`src/rtl/a2d_pkg.sv`:
```
// a2d_pkg: shared types and constants for the A2D conversion sequencer.
package a2d_pkg;
  typedef enum logic [1:0] {IDLE, TX1, GAP, TX2} state_t;
  localparam logic [1:0]  CMD_PAD     = 2'b00;
  localparam logic [10:0] CMD_LSB_PAD = 11'h000;
  localparam int          RES_W       = 12;
endpackage

```
`src/rtl/a2d_avg4.sv`:
```
// a2d_avg4: 4-sample accumulator and conversion counter for the averaging build.
module a2d_avg4
  import a2d_pkg::*;
(
  input  logic             clk,
  input  logic             rst_n,
  input  logic             clr,
  input  logic             add,
  input  logic [RES_W-1:0] sample,
  output logic             last,
  output logic [RES_W-1:0] avg
);
  logic [RES_W+1:0] acc_q, acc_d, sum;
  logic [1:0] cnt_q, cnt_d;
  always_comb begin
    sum = acc_q + {2'b00, sample};
    acc_d = clr ? '0 : add ? sum : acc_q;
    cnt_d = clr ? '0 : add ? cnt_q + 2'd1 : cnt_q;
  end
  assign last = cnt_q == 2'd3;
  assign avg = sum[RES_W+1:2];
  always_ff @(posedge clk or negedge rst_n)
    if (!rst_n) begin
      acc_q <= '0;
      cnt_q <= '0;
    end else begin
      acc_q <= acc_d;
      cnt_q <= cnt_d;
    end
endmodule

```
`src/rtl/a2d_conv_seq.sv`:
```
// a2d_conv_seq: turns a start pulse into two SPI frames (channel select, result read).
// Define A2D_AVG4_EN to average four conversions per request.
module a2d_conv_seq
  import a2d_pkg::*;
#(
  parameter int GAP_CYCLES = 2,
  parameter int CHNL_W     = 3
) (
  input  logic              clk,
  input  logic              rst_n,
  input  logic              strt_cnv,
  input  logic [CHNL_W-1:0] chnnl,
  output logic              busy,
  output logic              cnv_cmplt,
  output logic [RES_W-1:0]  res,
  output logic              wrt,
  output logic [15:0]       cmd,
  input  logic              done,
  input  logic [15:0]       rd_data
);
  localparam int GW = $clog2(GAP_CYCLES + 1);
  state_t state_q, state_d;
  logic busy_q, busy_d, cmplt_q, cmplt_d, wrt_q, wrt_d, done_ff_q, rearm_q, rearm_d;
  logic [RES_W-1:0] res_q, res_d;
  logic [CHNL_W-1:0] chnl_q, chnl_d;
  logic [GW-1:0] gap_q, gap_d;
  logic done_rise, last, unused_rd;
  logic [RES_W-1:0] avg;
  // done idles high, so only a 0->1 edge marks the end of a frame
  assign done_rise = done & ~done_ff_q;
  assign unused_rd = ^rd_data[15:RES_W];
`ifdef A2D_AVG4_EN
  logic clr, add;
  assign clr = (state_q == IDLE) && strt_cnv;
  assign add = (state_q == TX2) && done_rise;
  assign rearm_d = add ? !last : (state_q == TX1) ? 1'b0 : rearm_q;
  a2d_avg4 u_avg (.clk, .rst_n, .clr, .add, .sample(rd_data[RES_W-1:0]), .last, .avg);
`else
  assign last = 1'b1;
  assign avg = rd_data[RES_W-1:0];
  assign rearm_d = 1'b0;
`endif
  always_comb begin
    state_d = state_q;
    busy_d = busy_q;
    cmplt_d = cmplt_q;
    res_d = res_q;
    wrt_d = 1'b0;
    chnl_d = chnl_q;
    gap_d = gap_q;
    case (state_q)
      IDLE: if (strt_cnv) begin
        chnl_d = chnnl;
        wrt_d = 1'b1;
        busy_d = 1'b1;
        cmplt_d = 1'b0;
        state_d = TX1;
      end
      TX1: if (done_rise) begin
        gap_d = GW'(GAP_CYCLES - 1);
        state_d = GAP;
      end
      GAP: if (gap_q == '0) begin
        wrt_d = 1'b1;
        state_d = rearm_q ? TX1 : TX2;
      end else gap_d = gap_q - 1'b1;
      TX2: if (done_rise) begin
        if (last) begin
          res_d = avg;
          cmplt_d = 1'b1;
          busy_d = 1'b0;
          state_d = IDLE;
        end else begin
          gap_d = GW'(GAP_CYCLES - 1);
          state_d = GAP;
        end
      end
      default: state_d = IDLE;
    endcase
  end
  always_ff @(posedge clk or negedge rst_n)
    if (!rst_n) begin
      state_q <= IDLE;
      busy_q <= 1'b0;
      cmplt_q <= 1'b0;
      res_q <= '0;
      wrt_q <= 1'b0;
      chnl_q <= '0;
      gap_q <= '0;
      done_ff_q <= 1'b1;
      rearm_q <= 1'b0;
    end else begin
      state_q <= state_d;
      busy_q <= busy_d;
      cmplt_q <= cmplt_d;
      res_q <= res_d;
      wrt_q <= wrt_d;
      chnl_q <= chnl_d;
      gap_q <= gap_d;
      done_ff_q <= done;
      rearm_q <= rearm_d;
    end
  assign busy = busy_q;
  assign cnv_cmplt = cmplt_q;
  assign res = res_q;
  assign wrt = wrt_q;
  assign cmd = {CMD_PAD, chnl_q[2:0], CMD_LSB_PAD};
endmodule
```
`config.mk`:
```
export PLATFORM = ihp-sg13g2
export DESIGN_NAME = a2d_conv_seq
export DESIGN_NICKNAME = d
export VERILOG_FILES = /design/src/rtl/a2d_pkg.sv /design/src/rtl/a2d_avg4.sv /design/src/rtl/a2d_conv_seq.sv
export SDC_FILE = /design/constraint.sdc
export NUM_CORES = 1
export LEC_CHECK = 0
export BUFFER_PORTS_ARGS = -buffer_cell sg13g2_buf_2
export CAP_MARGIN = 20
export CELL_PAD_IN_SITES_DETAIL_PLACEMENT = 0
export CELL_PAD_IN_SITES_GLOBAL_PLACEMENT = 1
export CORE_UTILIZATION = 33
export DETAILED_ROUTE_END_ITERATION = 8
export PLACE_DENSITY = 0.85
export REMOVE_ABC_BUFFERS = 1
export SYNTH_ARGS = -nofsm -noshare
export SYNTH_HDL_FRONTEND = slang
export SYNTH_SLANG_ARGS = --single-unit
```
`constraint.sdc`:
```
create_clock -name clk -period 1 [get_ports clk]
set_input_delay 0.15 -clock clk [delete_from_list [all_inputs] [get_ports clk]]
set_output_delay 0.15 -clock clk [all_outputs]
set_load 0.03 [all_outputs]
```
=== Word level (Yosys, flattened, before mapping) ===
Cells that the tools add are included.

* Bits in latches: 0
* Bits in writable memories: 0
* Memories: 0
* Output and inout port bits: 31
* Bits of input ports: 23
* Memory bits (read-only): 0
* Register bits: 23

* Multiply operators: 0
* Add/sub/neg operators: 1
* Magnitude comparators: 0
* Reductions and logical operators: 9
* Shift-type cells: 0
* Divide/modulo/power cells: 0
* Multiplexer cells: 17
* Bitwise gates (word level): 2
* Eq/ne operators: 8

{| class="wikitable"
|+ Operator list
! cell !! count
|-
| $mux 2 || 6
|-
| $ne 2x2->1 const B || 5
|-
| $pmux 2 s4 || 1
|-
| $mux 1 || 6
|-
| $pmux 1 s2 || 3
|-
| $reduce_and 3->1 || 2
|-
| $eq 2x2->1 const B || 2
|-
| $logic_not 2->1 || 2
|-
| $pmux 2 s2 || 1
|-
| $reduce_and 2->1 || 2
|-
| $reduce_and 4->1 || 1
|-
| $reduce_bool 2->1 || 2
|-
| $eq 2x1->1 const B || 1
|-
| $sub 2x1->2 const B || 1
|-
| $and 1x1->1 || 1
|-
| $not 1->1 || 1
|}

=== Longest topological paths before layout ===
Gate-level depths: netlist of run 1.

* Depth after elaboration: 4
* Gate-level depth with buffers: 5
* Gate-level depth less buffers: 3

=== Worst setup path after synthesis of run 1 ===
OpenSTA, ideal clock, no wires.

* Path kind: reg-to-reg
* Start: reg state_q[0]
* End: reg res_q[10], in the netlist res[10]
* Data arrival time: 0.776 ns
* Required time: 0.881 ns
* Setup slack: 0.104 ns
* Stages on the path, launching flop included: 6
* Cell sequence: dfrbpq_1 nand3_1 or2_1 buf_4 buf_16 mux2_1

* Cells in the longest elaborated chain, start to end: 2

{| class="wikitable"
|+ Ends and longest elaborated chain
! element !! RTL line !! RTL
|-
| start, declared || a2d_conv_seq.sv:22 || <nowiki>state_t state_q, state_d;</nowiki>
|-
| start signal, assigned || a2d_conv_seq.sv:93 || <nowiki>state_q <= state_d;</nowiki>
|-
| $eq 2x2->1 || a2d_conv_seq.sv:51 || <nowiki>case (state_q)</nowiki>
|-
| $reduce_and 2->1 (no source line) || - ||
|-
| end signal, assigned || a2d_conv_seq.sv:96 || <nowiki>res_q <= res_d;</nowiki>
|-
| end, declared || a2d_conv_seq.sv:24 || <nowiki>logic [RES_W-1:0] res_q, res_d;</nowiki>
|}

No other way between the ends.
A chain may end at the register's enable or synchronous reset.

=== Worst setup path in the final report of run 1 ===
* Start: reg state_q[0]
* End: reg res_q[6], in the netlist res[6]

Same word-level chain as after synthesis.

==> results of run 1 <==
-- worst paths after layout --
check / end / slack, ns / startpoint / cells after the start
max: res[6]$_DFFE_PN0P_ / 0.11 / state_q[0]$_DFFE_PN0P_ / 4
min: done_ff_q$_DFF_PN1_ / 0.08 / done / 2
max reg2reg: res[6]$_DFFE_PN0P_ / 0.11 / state_q[0]$_DFFE_PN0P_ / 4
min reg2reg: gap_q[1]$_DFFE_PN0P_ / 0.30 / gap_q[1]$_DFFE_PN0P_ / 2
max in group asynchronous: state_q[0]$_DFFE_PN0P_ / 0.59 / rst_n / 2
min in group asynchronous: res[0]$_DFFE_PN0P_ / 0.20 / rst_n / 1
-- per-layer routing --
metal | share of wire [%] | GRT usage, %
Metal2 | 54 | 10.2
Metal3 | 45 | 6.14
Metal4 | 0.57 | 0
Metal5 | 0 | 0
-- critical path, stage by stage (launching register included) --
cell      delay [ns]
dfrbpq_2        0.23
nand3_1         0.10
or2_1           0.14
buf_1           0.14
mux2_1          0.17
-- power breakdown --
group          total, mW  internal (mW)  switching [mW]
clock network      0.373          0.187           0.186
logic               1.06          0.463           0.597
registers           1.96           1.81           0.149
total               3.40           2.46           0.932
-- placed cells by master (no fill, tap or decap), drive strengths merged --
master,synthesis,final
mux2,16,16
o21ai,4,4
inv,3,4
nand2,1,1
a21o,1,1
buf,15,48
nor2b,2,2
dfrbpq,23,23
nand2b,3,3
nor2,2,2
nand3,3,3
or2,1,1
tielo,1,13
xnor2,1,1
-- kinds of logic (layout without fill, tap and decap cells) --
family                 after synthesis  after routing
AO/OA/AOI/OAI                        5              5
XOR/XNOR                             1              1
buffers and inverters               18             52
flip-flops                          23             23
multiplexers                        16             16
other                                1             13
AND/OR/NAND/NOR                     12             12
-- area by class of cell --
cell class	count	area (sq um)	share of cell area, %
Sequential cell	23	1130	52.4
Multi-Input combinational cell	34	457	21.2
Timing Repair Buffer	43	379	17.6
Tie cell	13	94.3	4.38
Clock buffer	5	72.6	3.37
Inverter	3	16.3	0.758
Clock inverter	1	5.44	0.253
-- through the flow --
stage / std cells / hold WS [ns] / setup slack (ns) / power (mW)
floorplan: 73 / 0.201 / 0.0671 / 2.64
global placement: 116 / 0.277 / 0.0827 / 3.03
detailed placement: 116 / 0.279 / 0.0554 / 3.05
CTS: 122 / 0.0768 / 0.0392 / 3.43
global route: 122 / 0.0719 / 0.0215 / 3.57
finish: 122 / 0.0780 / 0.107 / 3.40
-- timing repair --
| action | in CTS | in global routing |
|---|---|---|
| resized for setup | 0 | 1 |
| hold endpoints to repair | 0 | 0 |
| endpoints found under the setup margin | 0 | 7 |
-- registers in the layout (all words and copies together) (netlist names) --
register	cells
res	12
done_ff_q	1
state_q	2
chnl_q	3
gap_q	2
cnv_cmplt	1
busy	1
wrt	1
==> flow_metrics.py, run 1 <==
metrics = {
    "run_status": {
        "outcome": "completed",
    },
    "synth": {
        "synth_cell_types": 16,
        "synth_flop_cell": "dfrbpq_1",
        "synth_xor_xnor_area_share_pct": 0.824,
        "synth_mux_area_share_pct": 16.5,
        "synth_seq_cells": 23,
        "yosysTopAreaCell": "dfrbpq_1",
        "post_synth_main_area_contributors": "dfrbpq_1, mux2_1, buf_1",
        "synth.most_common_cell": "dfrbpq_1",
        "syn_avg_cell_area_sq_um": 23.2,
        "ys_top_cells_by_count": "dfrbpq_1, mux2_1, buf_1",
        "synth_top_area_share_pct": 64.0,
        "synth_comb_area_leader": "multiplexers",
        "ys.warnings.count": 1,
        "syn_area_sq_um": 1760,
        "ys_seq_area_share_pct": 64.0,
        "synthCells": 76,
        "yosys.area_share.simple_pct": 5.87,
        "synth-compound-area-share_pct": 2.78,
    },
    "route": {
        "first_iter_violations": 28,
        "drc": 0,
        "dr.pass1.iters": 3,
        "dr_wl_metal3_microns": 1440,
        "dr_wl_metal4_microns": 18,
        "drt_wl_total_microns": 3160,
        "vias": 621,
        "final_antenna_net_count": 0,
        "wire_per_inst_microns": 25.9,
        "viasPerCell": 5.09,
        "wl_metal2_microns": 1710,
    },
    "sta": {
        "period_share_pct": 89.3,
        "drv_fanout": 0,
        "setup_viol": 0,
        "fin_worst_skew_ns": 0.00371,
        "setup_tns_ns": 0,
        "worst_slew_pin_slew_ns": 0.238,
        "rsz0062_at_grt": "no",
        "relSlewSlack_pct": 90.5,
        "fmax_ghz": 1.12,
        "period_minus_slack_ns": 0.893,
        "slew_violations": 0,
        "hold_viol": 0,
    },
    "placement": {
        "port_buffers": 36,
        "place_area_sq_um": 2070,
        "dp_hpwl_microns": 2680,
        "globalplace.congestion": 0.556,
    },
    "global_routing": {
        "overflow": 0,
        "grt_pass1_vias": 688,
        "grt_pass1_wl_microns": 4950,
        "grt_max_degree": 9,
        "antenna_found_initial": 0,
        "grt_usage_pct": 3.95,
    },
    "cells_and_area": {
        "area_delta_synth_final_pct": 22.2,
        "layout-drive-gt1-share_pct": 35.2,
        "final_area_sq_um": 2150,
        "antennaDiodeCount": 0,
        "nNetsFinal": 146,
        "fin_util_pct": 43.7,
        "fill_cells": 295,
    },
    "floorplan": {
        "dieArea_sq_um": 11700,
        "rows": 18,
        "core-area_sq_um": 4930,
        "tapCellCount": 0,
        "ios": 54,
        "fp.dieH_microns": 108,
        "die_w_microns": 108,
        "initial_core_util_pct": 35.7,
    },
    "cts": {
        "cts.sinks": 23,
        "htree_levels": 2,
        "numCtsBuffers": 5,
        "insertion_delay_ns": 0.19,
        "ctsHoldBuffers": 0,
        "cts_tree": "done",
        "postCtsSetupRepairBufs": 0,
        "path_clk_slew_ns": 0.04,
        "clockBufferDepth": 2,
        "cts-root-buf": "buf_4",
    },
    "worst_setup_path": {
        "cp_max_fo": 7,
        "critPathLaunchType": "flop",
        "crit_type": "flop to flop",
        "cp_data_required_time_ns": 1.07,
        "cp.arrival_ns": 0.96,
        "worst_setup_path_end_kind": "flop",
    },
    "worst_hold_path": {
        "hold_path_class": "input port to flop",
    },
    "flow_run": {
        "drv_cap": 0,
    },
    "pwr": {
        "max-vdd-ir-drop_v": 0.00431,
        "power.density_nw_per_um2": 1580,
        "p_leak_nw": 186,
    },
}
Note: power is estimated with default switching activity, not from simulation.
==> run 2: changes to the inputs <==
CELL_PAD_IN_SITES_DETAIL_PLACEMENT = not set   (was 0)
CELL_PAD_IN_SITES_GLOBAL_PLACEMENT = not set   (was 1)
PLACE_DENSITY = 0.72   (was 0.85)
RECOVER_POWER = 100   (was not set)
==> run 2 against run 1 <==
Global-route usage increased by 0.14 points. Clock power about the same. First-iteration DRC count increased by 21%. Final cell count increased by 0.82%. Register-to-register slack about the same. Flip-flop and latch count unchanged. Sequential share of layout area increased by 0.45 points. Highest routed layer is now Metal3.
==> flow_metrics.py, run 2 (synthesized netlist as in run 1, its figures left out) <==
metrics = {
    "worst_setup_path": {
        "cp_data_required_time_ns": 1.07,
        "crit_type": "flop to flop",
        "rr_worst_depth": 4,
        "cp.arrival_ns": 0.97,
        "worst_setup_path_end_kind": "flop",
        "critPathLaunchType": "flop",
        "r2r_start": "state_q[1]$_DFFE_PN0P_",
        "r2r-end": "res[8]$_DFFE_PN0P_",
        "cp_max_fo": 7,
        "reg2reg_slack_ns": 0.1,
    },
    "sta": {
        "setup_viol": 0,
        "setup_tns_ns": 0,
        "drv_fanout": 0,
        "hold_viol": 0,
        "period_share_pct": 90.1,
        "worst_slew_pin_slew_ns": 0.262,
        "fin_worst_skew_ns": 0.00246,
        "fmax_ghz": 1.11,
        "relSlewSlack_pct": 89.6,
        "period_minus_slack_ns": 0.901,
        "slew_violations": 0,
        "rsz0062_at_grt": "no",
    },
    "route": {
        "final_antenna_net_count": 0,
        "dr_wl_metal3_microns": 1630,
        "wire_per_inst_microns": 25.9,
        "dr_wl_metal4_microns": 0,
        "vias": 633,
        "first_iter_violations": 34,
        "viasPerCell": 5.15,
        "dr.pass1.iters": 3,
        "drt_wl_total_microns": 3190,
        "drc": 0,
        "maxUsedRoutingLayer": "Metal3",
        "wl_metal2_microns": 1560,
    },
    "cts": {
        "cts.sinks": 23,
        "numCtsBuffers": 5,
        "postCtsSetupRepairBufs": 0,
        "cts-root-buf": "buf_4",
        "htree_levels": 2,
        "insertion_delay_ns": 0.19,
        "ctsHoldBuffers": 0,
        "cts_resized": 0,
        "cts_tree": "done",
        "path_clk_slew_ns": 0.04,
        "clockBufferDepth": 2,
    },
    "pwr": {
        "power.density_nw_per_um2": 1560,
        "max-vdd-ir-drop_v": 0.00447,
        "p_leak_nw": 185,
        "p_total_mw": 3.32,
    },
    "worst_hold_path": {
        "min_path_cells": 2,
        "hold_path_class": "input port to flop",
        "min-delay-start": "done",
        "hold-path-endpoint": "done_ff_q$_DFF_PN1_",
    },
    "placement": {
        "dp_hpwl_microns": 2720,
        "globalplace.congestion": 0.542,
        "port_buffers": 36,
    },
    "floorplan": {
        "dieArea_sq_um": 11700,
        "ios": 54,
        "die_w_microns": 108,
        "tapCellCount": 0,
        "rows": 18,
        "initial_core_util_pct": 35.7,
        "fp.dieH_microns": 108,
        "core-area_sq_um": 4930,
    },
    "cells_and_area": {
        "largest_reg_flops": 12,
        "nNetsFinal": 147,
        "area_delta_synth_final_pct": 21.0,
        "final_common_cell": "buf_1",
        "fin_util_pct": 43.2,
        "antennaDiodeCount": 0,
        "layout-drive-gt1-share_pct": 19.5,
        "final_cell_mix": "buf_1, dfrbpq_1, buf_2, mux2_1, tielo",
    },
    "global_routing": {
        "grt_max_degree": 9,
        "grt_pass1_wl_microns": 5100,
        "grt_usage_pct": 4.09,
        "overflow": 0,
        "grt_pass1_vias": 720,
        "antenna_found_initial": 0,
    },
    "flow_run": {
        "drv_cap": 0,
    },
    "run_status": {
        "outcome": "completed",
    },
}
## run 2: cell type report
| class | instances | area (sq um) |
|---|---|---|
| clock buffers | 5 | 72.6 |
| inverters | 3 | 16.3 |
| fillers | 309 | 2800 |
| multi-input cells | 34 | 457 |
| clock inverters | 1 | 5.44 |
| repair buffers | 44 | 359 |
| tie cells | 13 | 94.3 |
| flip-flops and latches | 23 | 1130 |
## run 2: worst max path at each step
| stage | slack (ns) | depth (start not counted) | to | start |
|---|---|---|---|---|
| 6_report | 0.1 | 4 | res[8]$_DFFE_PN0P_ | state_q[1]$_DFFE_PN0P_ |
| 3_5_place_dp | 0.10 | 5 | res[6]$_DFFE_PN0P_ | done |
| 4_1_cts | 0.08 | 4 | res[6]$_DFFE_PN0P_ | state_q[0]$_DFFE_PN0P_ |
| 5_1_grt | 0.0008 | 4 | res[8]$_DFFE_PN0P_ | state_q[1]$_DFFE_PN0P_ |
| 3_3_place_gp | 0.12 | 5 | res[8]$_DFFE_PN0P_ | done |
| 2_1_floorplan | 0.07 | 3 | res[0]$_DFFE_PN0P_ | state_q[0]$_DFFE_PN0P_ |
## run 2: layer usage
layer,track usage [%],vias to the layer above
Metal5,0,-
Metal4,0,0
Metal3,7.25,0
Metal2,9.35,294
Metal1,-,339
## run 2: through the flow
step                      instances  worst slack, ns  instance area, sq um  hold slack (ns)
after floorplan                  73           0.0671                  1690            0.201
after global placement          115            0.120                  2080            0.275
after detailed placement        117            0.101                  2090            0.276
after CTS                       123           0.0828                  2170           0.0746
after global routing            123         0.000795                  2130           0.0978
final                           123           0.0994                  2130           0.0936
## run 2: critical path, cell delays in order (launching register included)
cell and delay [ns]:
dfrbpq_1 0.22, inv_1 0.08, or2_1 0.16, buf_4 0.16, mux2_1 0.17
## run 2: report_power, final
part	internal (mW)	total (mW)	switching, mW
Combinational	0.399	1.02	0.619
Sequential	1.81	1.94	0.126
Clock	0.187	0.370	0.183
==> run 3: changes to the inputs <==
HOLD_SLACK_MARGIN = 0.15   (was not set)
==> run 3 against run 2 <==
Routed wire length up 3.5%. Combinational power about the same. Global-route usage rose by 0.11 points. Final cell count grew 4.9%. Maximum frequency rose by 0.34%. Die area unchanged. Clock skew about the same. Final area rose by 4.6%. Sequential share of layout area shrank 2.3 points. Largest power group unchanged. Highest routed layer unchanged.
==> flow_metrics.py, run 3 (synthesized netlist as in run 1, its figures left out) <==
metrics = {
    "worst_hold_path": {
        "min-delay-start": "rd_data[0]",
        "min_path_cells": 2,
        "hold_path_class": "input port to flop",
    },
    "cts": {
        "postCtsSetupRepairBufs": 0,
        "cts.sinks": 23,
        "insertion_delay_ns": 0.19,
        "htree_levels": 2,
        "cts_resized": 0,
        "cts_tree": "done",
        "path_clk_slew_ns": 0.04,
        "cts-root-buf": "buf_4",
        "clockBufferDepth": 2,
        "numCtsBuffers": 5,
    },
    "pwr": {
        "power.density_nw_per_um2": 1500,
        "clkPwrFrac_pct": 11.1,
        "p_int_mw": 2.41,
        "p_sw_mw": 0.931,
        "max-vdd-ir-drop_v": 0.00457,
        "pwr-share-comb_pct": 30.9,
        "p_total_mw": 3.34,
        "pwr-share-seq_pct": 58.0,
        "switching_share_pct": 27.9,
        "p_leak_nw": 180,
    },
    "worst_setup_path": {
        "r2r_start": "state_q[1]$_DFFE_PN0P_",
        "crit_start": "state_q[1]$_DFFE_PN0P_",
        "cp_data_required_time_ns": 1.07,
        "cp.arrival_ns": 0.97,
        "critPathLaunchType": "flop",
        "rr_worst_depth": 4,
        "crit_type": "flop to flop",
        "cp_max_fo": 7,
        "worst_setup_path_end_kind": "flop",
    },
    "cells_and_area": {
        "fill_cells": 305,
        "area_delta_synth_final_pct": 26.6,
        "final_cell_mix": "buf_1, dfrbpq_1, buf_2, mux2_1, tielo",
        "ff_latch_area_sq_um": 1130,
        "nNetsFinal": 153,
        "layout-drive-gt1-share_pct": 18.6,
        "antennaDiodeCount": 0,
        "multiInputGateArea_sq_um": 457,
        "largest_reg_flops": 12,
        "final_common_cell": "buf_1",
    },
    "sta": {
        "hold_viol": 0,
        "setup_viol": 0,
        "fin_worst_skew_ns": 0.00271,
        "period_minus_slack_ns": 0.898,
        "rsz0062_at_grt": "no",
        "drv_fanout": 0,
        "slew_violations": 0,
        "hold_slack_ns": 0.158,
        "relSlewSlack_pct": 89.3,
        "setup_tns_ns": 0,
        "period_share_pct": 89.8,
        "worst_slew_pin_slew_ns": 0.269,
        "fmax_ghz": 1.11,
    },
    "route": {
        "first_iter_violations": 23,
        "final_antenna_net_count": 0,
        "viasPerCell": 5.12,
        "dr.pass1.iters": 3,
        "drc": 0,
        "wire_per_inst_microns": 25.6,
        "vias": 660,
        "drt_wl_total_microns": 3300,
    },
    "global_routing": {
        "grt_pass1_wl_microns": 5260,
        "grt_max_degree": 9,
        "grt_pass1_vias": 740,
        "grt_usage_pct": 4.20,
        "antenna_found_initial": 0,
        "overflow": 0,
    },
    "floorplan": {
        "fp.dieH_microns": 108,
        "die_w_microns": 108,
        "ios": 54,
        "rows": 18,
        "core-area_sq_um": 4930,
        "tapCellCount": 0,
        "dieArea_sq_um": 11700,
        "initial_core_util_pct": 35.7,
    },
    "flow_run": {
        "drv_cap": 0,
    },
    "placement": {
        "dp_hpwl_microns": 2720,
        "port_buffers": 36,
        "globalplace.congestion": 0.542,
    },
    "run_status": {
        "outcome": "completed",
    },
}
run 3: changes by cell type in the layout (fill, tap and decap cells not counted):
cell           change
dlygate4sd3_1      +6
run 3: final timing paths:
| kind | to | slack, ns |
|---|---|---|
| setup / recovery | res[8]$_DFFE_PN0P_ | 0.10 |
| setup reg to reg | res[8]$_DFFE_PN0P_ | 0.10 |
| min in group asynchronous | cnv_cmplt$_DFFE_PN0P_ | 0.27 |
| max in group asynchronous | res[10]$_DFFE_PN0P_ | 0.35 |
| hold reg to reg | gap_q[1]$_DFFE_PN0P_ | 0.31 |
| hold / removal | res[0]$_DFFE_PN0P_ | 0.16 |
run 3: final cells by class:
| type | instances | share of cell area [%] |
|---|---|---|
| multi-input combinational | 34 | 20.5 |
| clock inverter | 1 | 0.244 |
| inverter | 3 | 0.732 |
| tie | 13 | 4.23 |
| timing repair buffer | 50 | 20.5 |
| sequential | 23 | 50.5 |
| clock buffer | 5 | 3.25 |
run 3: power groups by stage:
stage | Clock (mW) | Sequential, mW | Combinational, mW
after detailed placement | 0 | 1.96 | 1.11
final | 0.370 | 1.94 | 1.03
after global routing | 0.416 | 1.98 | 1.12
after floorplan | 0 | 2.28 | 0.357
after global placement | 0 | 1.95 | 1.09
after CTS | 0.383 | 1.95 | 1.12
run 3: layer usage:
metal	global-route usage [%]	routed length [microns]	vias up	share of wire (%)
Metal1	-	-	350	-
Metal2	9.76	1650	310	50
Metal3	7.34	1660	0	50
Metal4	0	0	0	0
Metal5	0	0	-	0
run 3: timing repair:
action,in CTS,in global routing
endpoints found under the setup margin,0,0
hold endpoints to repair,3,3
hold buffers,3,3
run 3: worst max-delay path, stage by stage, from the launching register on:
cell and delay [ns]:
dfrbpq_1 0.22, inv_1 0.08, or2_1 0.16, buf_4 0.16, mux2_1 0.17
run 3: per-stage QoR:
| stage | std cells | setup slack (ns) | area (sq um) | utilization (%) |
|---|---|---|---|---|
| floorplan | 73 | 0.0671 | 1690 | - |
| global placement | 115 | 0.120 | 2080 | 42.1 |
| detailed placement | 117 | 0.101 | 2090 | 42.4 |
| CTS | 126 | 0.0828 | 2220 | 45.0 |
| global route | 129 | 0.000795 | 2230 | 45.2 |
| finish | 129 | 0.102 | 2230 | 45.2 |
